### config.mk
export PLATFORM = asap7
export DESIGN_NAME = branch_redirect_ctrl_flat
export DESIGN_NICKNAME = d
export VERILOG_FILES = /design/src/rtl/branch_redirect_ctrl_if.sv /design/src/rtl/branch_redirect_ctrl.sv /design/src/flat_wrapper.sv
export SDC_FILE = /design/constraint.sdc
export NUM_CORES = 1
export LEC_CHECK = 0
export BUFFER_PORTS_ARGS = -buffer_cell BUFx2_ASAP7_75t_R
export CELL_PAD_IN_SITES_DETAIL_PLACEMENT = 2
export CELL_PAD_IN_SITES_GLOBAL_PLACEMENT = 2
export CORE_MARGIN = 1
export CORE_UTILIZATION = 35
export CORNER = BC
export DETAILED_ROUTE_END_ITERATION = 16
export PLACE_DENSITY = 0.83
export SKIP_LAST_GASP = 1
export SLEW_MARGIN = 20
export SYNTH_ARGS = -nofsm -noshare
export SYNTH_HDL_FRONTEND = slang
export SYNTH_SLANG_ARGS = --single-unit
### constraint.sdc
# times in ps, capacitances in fF
create_clock -name clk -period 257 [get_ports clk]
set_input_delay 38.55 -clock clk [delete_from_list [all_inputs] [get_ports clk]]
set_output_delay 38.55 -clock clk [all_outputs]
set_load 1 [all_outputs]
### src/rtl/branch_redirect_ctrl_if.sv
// Branch-redirect handshake bundle: EX-stage resolve inputs, redirect outputs, predictor update.
// Optional perf-counter outputs appear when BR_PERF_CNT_EN is defined.
interface branch_redirect_ctrl_if #(
  parameter int PC_W = 32
);
  logic            ex_valid;
  logic            ex_stall;
  logic [PC_W-1:0] ex_pc;
  logic            ex_taken;
  logic [PC_W-1:0] ex_target;
  logic            ex_is_cond;
  logic            ex_pred_taken;
  logic [PC_W-1:0] ex_pred_target;
  logic            ex_hold;
  logic            redirect_valid;
  logic [PC_W-1:0] redirect_pc;
  logic            flush;
  logic            upd_valid;
  logic            upd_ready;
  logic [PC_W-1:0] upd_pc;
  logic [PC_W-1:0] upd_target;
  logic            upd_taken;
  logic            upd_is_cond;
`ifdef BR_PERF_CNT_EN
  logic [31:0]     perf_br_cnt;
  logic [31:0]     perf_mispred_cnt;

  modport master (
    output ex_valid, ex_stall, ex_pc, ex_taken,
    output ex_target, ex_is_cond,
    output ex_pred_taken, ex_pred_target,
    output upd_ready,
    input  ex_hold, redirect_valid, redirect_pc, flush,
    input  upd_valid, upd_pc, upd_target,
    input  upd_taken, upd_is_cond,
    input  perf_br_cnt, perf_mispred_cnt
  );

  modport slave (
    input  ex_valid, ex_stall, ex_pc, ex_taken,
    input  ex_target, ex_is_cond,
    input  ex_pred_taken, ex_pred_target,
    input  upd_ready,
    output ex_hold, redirect_valid, redirect_pc, flush,
    output upd_valid, upd_pc, upd_target,
    output upd_taken, upd_is_cond,
    output perf_br_cnt, perf_mispred_cnt
  );
`else
  modport master (
    output ex_valid, ex_stall, ex_pc, ex_taken,
    output ex_target, ex_is_cond,
    output ex_pred_taken, ex_pred_target,
    output upd_ready,
    input  ex_hold, redirect_valid, redirect_pc, flush,
    input  upd_valid, upd_pc, upd_target,
    input  upd_taken, upd_is_cond
  );

  modport slave (
    input  ex_valid, ex_stall, ex_pc, ex_taken,
    input  ex_target, ex_is_cond,
    input  ex_pred_taken, ex_pred_target,
    input  upd_ready,
    output ex_hold, redirect_valid, redirect_pc, flush,
    output upd_valid, upd_pc, upd_target,
    output upd_taken, upd_is_cond
  );
`endif
endinterface

### src/rtl/branch_redirect_ctrl.sv
// EX branch resolve -> one-cycle redirect/flush plus predictor-update FIFO.
// Define BR_PERF_CNT_EN to add branch / mispredict performance counters.
module branch_redirect_ctrl #(
  parameter int UPD_DEPTH = 4,
  parameter int PC_W      = 32
) (
  input logic               clk,
  input logic               rst,
  branch_redirect_ctrl_if.slave br
);

  localparam int AW = $clog2(UPD_DEPTH);
  localparam int CW = AW + 1;
  localparam int EW = 2 * PC_W + 2;

  typedef enum logic {
    S_IDLE,
    S_REDIRECT
  } state_t;

  state_t          r_state;
  logic [PC_W-1:0] r_redir_pc;
  logic [EW-1:0]   r_mem [UPD_DEPTH];
  logic [AW-1:0]   r_wr_ptr;
  logic [AW-1:0]   r_rd_ptr;
  logic [CW-1:0]   r_cnt;
  logic [EW-1:0]   r_head;

  logic            w_idle;
  logic            w_full;
  logic            w_hold;
  logic            w_accept;
  logic            w_mispred;
  logic            w_push;
  logic            w_pop;
  logic [PC_W-1:0] w_correct_pc;
  logic [EW-1:0]   w_wdata;
  logic [EW-1:0]   w_head_nxt;
  logic            w_head_load;
  logic [AW-1:0]   w_rd_nxt;

  assign w_idle    = (r_state == S_IDLE);
  assign w_full    = (r_cnt == CW'(UPD_DEPTH));
  assign w_hold    = br.ex_valid & w_full & w_idle;
  assign w_accept  = br.ex_valid & ~br.ex_stall
                   & ~w_hold & w_idle;
  assign w_mispred = (br.ex_taken != br.ex_pred_taken)
                   | (br.ex_taken
                      & (br.ex_target != br.ex_pred_target));
  assign w_correct_pc = br.ex_taken ? br.ex_target
                                    : br.ex_pc + PC_W'(4);

  assign w_push   = w_accept;
  assign w_pop    = (r_cnt != '0) & br.upd_ready;
  assign w_rd_nxt = r_rd_ptr + AW'(1);
  assign w_wdata  = {br.ex_pc, br.ex_taken,
                     br.ex_target, br.ex_is_cond};

  // Head register tracks the entry that will be at the front next cycle;
  // it is left untouched when the FIFO goes empty so upd_* hold.
  always_comb begin
    w_head_load = 1'b0;
    w_head_nxt  = w_wdata;
    if (w_pop) begin
      if (r_cnt == CW'(1)) begin
        w_head_load = w_push;
      end else begin
        w_head_load = 1'b1;
        w_head_nxt  = r_mem[w_rd_nxt];
      end
    end else if (r_cnt == '0) begin
      w_head_load = w_push;
    end
  end

  always_ff @(posedge clk) begin
    if (w_push) begin
      r_mem[r_wr_ptr] <= w_wdata;
    end
  end

  always_ff @(posedge clk) begin
    if (rst) begin
      r_state    <= S_IDLE;
      r_redir_pc <= '0;
      r_wr_ptr   <= '0;
      r_rd_ptr   <= '0;
      r_cnt      <= '0;
      r_head     <= '0;
    end else begin
      unique case (r_state)
        S_IDLE: begin
          if (w_accept && w_mispred) begin
            r_state    <= S_REDIRECT;
            r_redir_pc <= w_correct_pc;
          end
        end
        S_REDIRECT: r_state <= S_IDLE;
        default:    r_state <= S_IDLE;
      endcase
      if (w_push) begin
        r_wr_ptr <= r_wr_ptr + AW'(1);
      end
      if (w_pop) begin
        r_rd_ptr <= w_rd_nxt;
      end
      unique case ({w_push, w_pop})
        2'b10:   r_cnt <= r_cnt + CW'(1);
        2'b01:   r_cnt <= r_cnt - CW'(1);
        default: r_cnt <= r_cnt;
      endcase
      if (w_head_load) begin
        r_head <= w_head_nxt;
      end
    end
  end

  assign br.ex_hold        = w_hold;
  assign br.redirect_valid = (r_state == S_REDIRECT);
  assign br.flush          = (r_state == S_REDIRECT);
  assign br.redirect_pc    = r_redir_pc;
  assign br.upd_valid      = (r_cnt != '0);
  assign br.upd_pc         = r_head[EW-1 -: PC_W];
  assign br.upd_taken      = r_head[PC_W + 1];
  assign br.upd_target     = r_head[PC_W:1];
  assign br.upd_is_cond    = r_head[0];

`ifdef BR_PERF_CNT_EN
  logic [31:0] r_br_cnt;
  logic [31:0] r_mis_cnt;

  always_ff @(posedge clk) begin
    if (rst) begin
      r_br_cnt  <= '0;
      r_mis_cnt <= '0;
    end else begin
      if (w_accept) begin
        r_br_cnt <= r_br_cnt + 32'd1;
      end
      if (w_accept && w_mispred) begin
        r_mis_cnt <= r_mis_cnt + 32'd1;
      end
    end
  end

  assign br.perf_br_cnt      = r_br_cnt;
  assign br.perf_mispred_cnt = r_mis_cnt;
`endif

endmodule
### src/flat_wrapper.sv
// flat-port wrapper written by rule: the top's interface ports become plain ports
module branch_redirect_ctrl_flat 
#(
  parameter int UPD_DEPTH = 4,
  parameter int PC_W      = 32
)
  (clk, rst, br_ex_valid, br_ex_stall, br_ex_pc, br_ex_taken, br_ex_target, br_ex_is_cond, br_ex_pred_taken, br_ex_pred_target, br_upd_ready, br_ex_hold, br_redirect_valid, br_redirect_pc, br_flush, br_upd_valid, br_upd_pc, br_upd_target, br_upd_taken, br_upd_is_cond);
  branch_redirect_ctrl_if #(.PC_W(PC_W)) br_i ();
  input logic clk;
  input logic rst;
  input wire logic [$bits(br_i.ex_valid)-1:0] br_ex_valid;
  input wire logic [$bits(br_i.ex_stall)-1:0] br_ex_stall;
  input wire logic [$bits(br_i.ex_pc)-1:0] br_ex_pc;
  input wire logic [$bits(br_i.ex_taken)-1:0] br_ex_taken;
  input wire logic [$bits(br_i.ex_target)-1:0] br_ex_target;
  input wire logic [$bits(br_i.ex_is_cond)-1:0] br_ex_is_cond;
  input wire logic [$bits(br_i.ex_pred_taken)-1:0] br_ex_pred_taken;
  input wire logic [$bits(br_i.ex_pred_target)-1:0] br_ex_pred_target;
  input wire logic [$bits(br_i.upd_ready)-1:0] br_upd_ready;
  output wire logic [$bits(br_i.ex_hold)-1:0] br_ex_hold;
  output wire logic [$bits(br_i.redirect_valid)-1:0] br_redirect_valid;
  output wire logic [$bits(br_i.redirect_pc)-1:0] br_redirect_pc;
  output wire logic [$bits(br_i.flush)-1:0] br_flush;
  output wire logic [$bits(br_i.upd_valid)-1:0] br_upd_valid;
  output wire logic [$bits(br_i.upd_pc)-1:0] br_upd_pc;
  output wire logic [$bits(br_i.upd_target)-1:0] br_upd_target;
  output wire logic [$bits(br_i.upd_taken)-1:0] br_upd_taken;
  output wire logic [$bits(br_i.upd_is_cond)-1:0] br_upd_is_cond;
  assign br_i.ex_valid = br_ex_valid;
  assign br_i.ex_stall = br_ex_stall;
  assign br_i.ex_pc = br_ex_pc;
  assign br_i.ex_taken = br_ex_taken;
  assign br_i.ex_target = br_ex_target;
  assign br_i.ex_is_cond = br_ex_is_cond;
  assign br_i.ex_pred_taken = br_ex_pred_taken;
  assign br_i.ex_pred_target = br_ex_pred_target;
  assign br_i.upd_ready = br_upd_ready;
  assign br_ex_hold = br_i.ex_hold;
  assign br_redirect_valid = br_i.redirect_valid;
  assign br_redirect_pc = br_i.redirect_pc;
  assign br_flush = br_i.flush;
  assign br_upd_valid = br_i.upd_valid;
  assign br_upd_pc = br_i.upd_pc;
  assign br_upd_target = br_i.upd_target;
  assign br_upd_taken = br_i.upd_taken;
  assign br_upd_is_cond = br_i.upd_is_cond;
  branch_redirect_ctrl #(.UPD_DEPTH(UPD_DEPTH), .PC_W(PC_W)) u_core (.clk(clk), .rst(rst), .br(br_i));
endmodule
==> results.ini, run 1 <==
[pwr]
p_total_uw=7190
ir_drop_uv=9600
powerDensity_nw_per_um2=24500
p_leak_uw=0.173

[clock_tree]
ctsHtreeMaxLevel=1
root_buffer=BUFx8
cts_tree=done
clk_pin_slew_ps=15
numCtsBuffers=21
clock_path_buffers=3
clock_latency_ps=73
cts_sinks=370

[cells_and_area]
area_delta_synth_final_pct=14.6
post-route-util_pct=40.7
layout-drive-gt1-share_pct=29.7
final_cell_area_um2=294
diodes=0
fillers=4302
nets=2333

[placement]
gp_congestion=0.580
dpl-instance-area_um2=278
hpwl_um=5690
io_buffers=205

[worst_hold_path]
min_path_type=in2reg
holdPathEnd=u_core.r_mem[1][17]$_DFFE_PP_
hold_path_depth=3
hp-start=br_ex_target[16]

[critical_path]
critPathArrivalTime_ps=315
startpoint_type=register
worst-path-buf-inv=1
r2r_start=u_core.r_rd_ptr[1]$_SDFFE_PP0P_
reg2regPathDepth=6
crit_family=compound AO/OA/AOI/OAI gates
cp_common_cell=OA211x2
crit_slowest_cell=DFFHQNx2
rr_endpoint=u_core.r_head[43]$_SDFFE_PP0P_
slowest_delay_ps=50
r2r_slack_ps=3
critPathMaxFanout=73
worst-setup-path-type=reg2reg
required_ps=318
crit_cells=6
crit_chain=BUFx24 -> NAND2x1 -> OA211x2 -> OR3x1 -> AO21x1 -> OA211x2
cp-end-kind=register

[sta]
fmax_mhz=3940
slew_headroom_pct=42.2
slew_viol_final=0
hold_viol_final=0
finalSetupTns_ps=0
finalCritPeriodShare_pct=98.7
setup_viol=0
rsz0062_at_grt=false
tightest_slew_ps=185
fin_crit_ps=254
skew_ps=8.33

[logic_synthesis]
synth_top_cell_by_area=DFFHQNx1
ys_ff_latch=370
netlist_instances=1975
synth.most_common_cell=AO21x1
synthFlopType=DFFHQNx1
ys_warn_count=1
synthArstFlopShare_pct=0
syn_nets=2079
syn_area_per_cell_um2=0.130
ys_seq_area_share_pct=42.1
synth_area_um2=256
synth_common_cells=375 x AO21x1, 370 x DFFHQNx1, 283 x NOR2x1
synth_top_cell_area_share_pct=42.1
synth_area_leaders=DFFHQNx1 42%, AO21x1 13%, NOR2x1 9.7%
synth_cell_types=34

[floorplan]
rows=99
initial_core_util_pct=35.5
io_pins=206
die_w_um=29.1
dieArea_um2=844
fp.coreArea_um2=722
die_h_um=29.1

[drt]
avgRoutedWirePerCell_um=3.14
routed_wl_um=7820
antenna_left=0
drtPass1Iterations=4
wl_m2_um=3000
vias=19500
drc_errors=0
wl_m3_um=4000
dr.first_iter.drc_count=333
vias_per_cell=7.82
m4_length_um=617

[job]
cap_viol_max_count=0

[global_route]
grt_use_total_pct=10.9
grt_overflow_total=0
grt_pass1_wl_um=11400
grt_pass1_vias=18800
grt_max_degree=74

[outcome]
status=completed

cell type report:
cell class	instances	area, um2	share of cell area (%)
Clock buffer	33	8.84	3.01
Timing Repair Buffer	420	34.6	11.8
Multi-Input combinational cell	1229	126	43.0
Clock inverter	4	0.481	0.164
Inverter	187	8.19	2.79
Sequential cell	370	108	36.8
Tap cell	248	7.23	2.46
cells by family after synthesis:
logic type / count (synthesis) / synth area share (%)
AO/OA/AOI/OAI: 690 / 29.3
XOR/XNOR: 39 / 2.45
buffers and inverters: 376 / 8.75
flip-flops: 370 / 42.1
AND/OR/NAND/NOR: 500 / 17.4
what timing repair did:
item	in CTS	in global routing
gates resized for setup	0	0
setup buffers	0	2
hold buffers	85	2
setup endpoints to repair	0	5
endpoints found under the hold margin	223	4
worst register-to-register path: cells and delay by family (launching register included):
| family | cells | stage delay (ps) |
|---|---|---|
| AOI/OAI and AO/OA | 3 | 60 |
| buffers and inverters | 1 | 28 |
| and+or+nand+nor | 2 | 105 |
| DFF | 1 | 50 |
worst max-delay path by stage:
stage	from	endpoint	slack [ps]
final	u_core.r_rd_ptr[1]$_SDFFE_PP0P_	u_core.r_head[43]$_SDFFE_PP0P_	3
after global routing	u_core.r_rd_ptr[0]$_SDFFE_PP0P_	u_core.r_head[27]$_SDFFE_PP0P_	6
after CTS	u_core.r_rd_ptr[1]$_SDFFE_PP0P_	u_core.r_head[65]$_SDFFE_PP0P_	11
after detailed placement	br_ex_target[2]	u_core.br.redirect_pc[31]$_SDFFE_PP0P_	0.08
after global placement	br_ex_target[23]	u_core.br.redirect_pc[31]$_SDFFE_PP0P_	0.5
after floorplan	br_ex_pc[4]	u_core.br.redirect_pc[29]$_SDFFE_PP0P_	6
cells in the final DEF (no fill, tap or decap), types with 2 or more instances in the layout:
| master | n |
|---|---|
| AO21x1 | 374 |
| DFFHQNx1 | 369 |
| BUFx2 | 294 |
| NOR2x1 | 283 |
| INVx1 | 186 |
| OA211x2 | 114 |
| BUFx3 | 97 |
| NAND2x1 | 87 |
| AOI211x1 | 57 |
| AO22x1 | 53 |
| AO221x1 | 46 |
| AND3x1 | 33 |
| OR3x1 | 30 |
| BUFx6f | 30 |
| XNOR2x2 | 21 |
| AND2x2 | 21 |
| BUFx16f | 18 |
| AND4x1 | 17 |
| XOR2x2 | 16 |
| OA21x2 | 12 |
| OR2x2 | 10 |
| OAI21x1 | 10 |
| AOI21x1 | 10 |
| OR4x1 | 7 |
| OAI22x1 | 7 |
| AO21x2 | 5 |
| BUFx12 | 5 |
| AND5x1 | 3 |
| BUFx8 | 3 |
| BUFx24 | 3 |
| BUFx4f | 3 |
| XOR2x1 | 2 |
| NAND2x2 | 2 |
| AND3x4 | 2 |
| AND2x4 | 2 |
| INVx8 | 2 |
per-layer routing:
metal	vias up	global-route usage [%]	part of all wire (%)
M6	0	0	0
M5	0	1.83	2.7
M2	11100	24.7	38
M1	7214	-	-
M4	173	2.05	7.9
M3	973	23.9	51
M7	-	0	0
report_power, final:
| part | leakage [uW] | total (uW) | internal, uW | switching [uW] |
|---|---|---|---|---|
| sequential | 0.0557 | 3460 | 3070 | 382 |
| combinational | 0.108 | 1930 | 1100 | 829 |
| clock | 0.00914 | 1800 | 983 | 822 |
| total | 0.173 | 7190 | 5160 | 2030 |
flip-flops by register name, summed over array words and instances, names as in the netlist:
register	cells
u_core.r_head	66
u_core.br.redirect_pc	32
u_core.r_rd_ptr	2
u_core.br.flush	1
u_core.r_cnt	3
u_core.r_mem	264
u_core.r_wr_ptr	2
stage by stage:
step | hold slack, ps | worst slack (ps) | instances
finish | 2.78 | 3.40 | 2491
global route | 0.729 | 6.43 | 2491
CTS | 0.260 | 11.3 | 2487
detailed placement | 40.1 | 0.0821 | 2365
global placement | 40.2 | 0.473 | 2365
floorplan | 39.0 | 6.33 | 1975
Power figures use the tool's default switching activity.
==> run 2: changes to the inputs <==
--- a/config.mk
+++ b/config.mk
@@ -12,6 +12,7 @@
 export CORE_UTILIZATION = 35
 export CORNER = BC
 export DETAILED_ROUTE_END_ITERATION = 16
+export HOLD_SLACK_MARGIN = 10.0
 export PLACE_DENSITY = 0.83
 export SKIP_LAST_GASP = 1
 export SLEW_MARGIN = 20
==> results.ini, run 2 (synthesized netlist as in run 1, its figures left out) <==
[critical_path]
cp_common_cell=OA211x2
crit_chain=BUFx24 -> NAND2x1 -> OA211x2 -> OR3x1 -> AO21x1 -> OA211x2
critPathMaxFanout=73
crit_slowest_cell=DFFHQNx2
worst-setup-path-type=reg2reg
required_ps=318
crit_family=compound AO/OA/AOI/OAI gates
slowest_delay_ps=50
critPathArrivalTime_ps=311
worst-path-buf-inv=1
cp-end-kind=register
startpoint_type=register

[placement]
place_ws_ps=0.0821
hpwl_um=5690
io_buffers=205
place_inst=2365
gp_congestion=0.580

[global_route]
grt_max_degree=74
grt_overflow_total=0
grt_pass1_wl_um=11600
grt_pass1_vias=19100
grt_use_total_pct=11.1

[cells_and_area]
nets=2388
seq_area_um2=108
layout-drive-gt1-share_pct=31.4
fillers=4359
area_delta_synth_final_pct=16.2
stdcell_count=2546
layout_common_cells=374 x AO21x1, 369 x DFFHQNx1, 348 x BUFx2
final_common_cell=AO21x1
multi_input_area_um2=126
largest_register_ffs=264
diodes=0
regMostFlops=u_core.r_mem
post-route-util_pct=41.2

[sta]
fin_ws_ps=6.68
fin_crit_ps=250
slew_headroom_pct=44.6
tightest_slew_ps=177
setup_viol=0
finalSetupTns_ps=0
slew_viol_final=0
finalCritPeriodShare_pct=97.4
rsz0062_at_grt=false
skew_ps=9.77
hold_viol_final=0
holdWs_ps=8.79
fmax_mhz=3990

[pwr]
ir_drop_uv=9710
powerDensity_nw_per_um2=24300
p_leak_uw=0.176

[floorplan]
die_h_um=29.1
dieArea_um2=844
die_w_um=29.1
rows=99
fp.coreArea_um2=722
io_pins=206
initial_core_util_pct=35.5

[drt]
vias=19800
avgRoutedWirePerCell_um=3.14
vias_per_cell=7.79
wl_m2_um=3080
drc_errors=0
dr.first_iter.drc_count=351
drtPass1Iterations=4
antenna_left=0
wl_m3_um=4090
m4_length_um=618
routed_wl_um=8010

[job]
cap_viol_max_count=0

[clock_tree]
clock_latency_ps=74
numCtsBuffers=21
post_cts_resized=0
cts_sinks=370
cts_tree=done
clk_pin_slew_ps=16
root_buffer=BUFx8
ctsHtreeMaxLevel=1
clock_path_buffers=3

[outcome]
status=completed

[worst_hold_path]
min_path_type=in2reg

## run 2: cell types whose count changed in the layout (fill, tap and decap cells not counted), sizes merged
cell,delta
AND3,+1
BUF,+54
## run 2: final cells by class
class	count	area share (%)
flip-flops and latches	370	36.3
multi-input cells	1230	42.5
inverters	187	2.75
clock inverters	4	0.162
repair buffers	474	12.9
well taps	248	2.43
clock buffers	33	2.97
## run 2: final timing paths
path	from	to	slack, ps	cells after the start
setup / recovery	u_core.r_rd_ptr[1]$_SDFFE_PP0P_	u_core.r_head[43]$_SDFFE_PP0P_	7	6
hold / removal	br_ex_target[25]	u_core.r_mem[0][26]$_DFFE_PP_	9	4
setup reg to reg	u_core.r_rd_ptr[1]$_SDFFE_PP0P_	u_core.r_head[43]$_SDFFE_PP0P_	7	6
hold reg to reg	u_core.r_head[33]$_SDFFE_PP0P_	u_core.r_head[33]$_SDFFE_PP0P_	40	1
## run 2: report_power, final
group | leakage (uW) | internal [uW] | total [uW] | switching, uW
logic | 0.111 | 1130 | 1970 | 844
clock network | 0.00914 | 983 | 1800 | 820
registers | 0.0557 | 3070 | 3460 | 384
total | 0.176 | 5190 | 7230 | 2050
## run 2: metrics by stage
| step | area, um2 | total power [uW] |
|---|---|---|
| 6_report | 298 | 7230 |
| 4_1_cts | 297 | 7240 |
| 3_3_place_gp | 278 | 5360 |
| 5_1_grt | 298 | 7420 |
| 2_1_floorplan | 256 | 5030 |
| 3_5_place_dp | 278 | 5410 |
## run 2: routing by layer
layer | vias to the layer above | global-route usage, % | part of all wire [%]
M7 | - | 0 | 0
M6 | 0 | 0 | 0
M5 | 0 | 1.78 | 2.7
M4 | 169 | 2.05 | 7.7
M3 | 966 | 24.4 | 51
M2 | 11400 | 25.1 | 38
M1 | 7326 | - | -
## run 2: repair_timing
item | 4_1_cts | 5_1_grt
hold buffers | 139 | 2
setup buffers | 0 | 2
endpoints found under the hold margin | 279 | 4
endpoints found under the setup margin | 0 | 8
## run 2: worst reg2reg max path, stage by stage (launching register included)
cell	delay (ps)
DFFHQNx2	50
BUFx24	28
NAND2x1	88
OA211x2	24
OR3x1	13
AO21x1	15
OA211x2	20
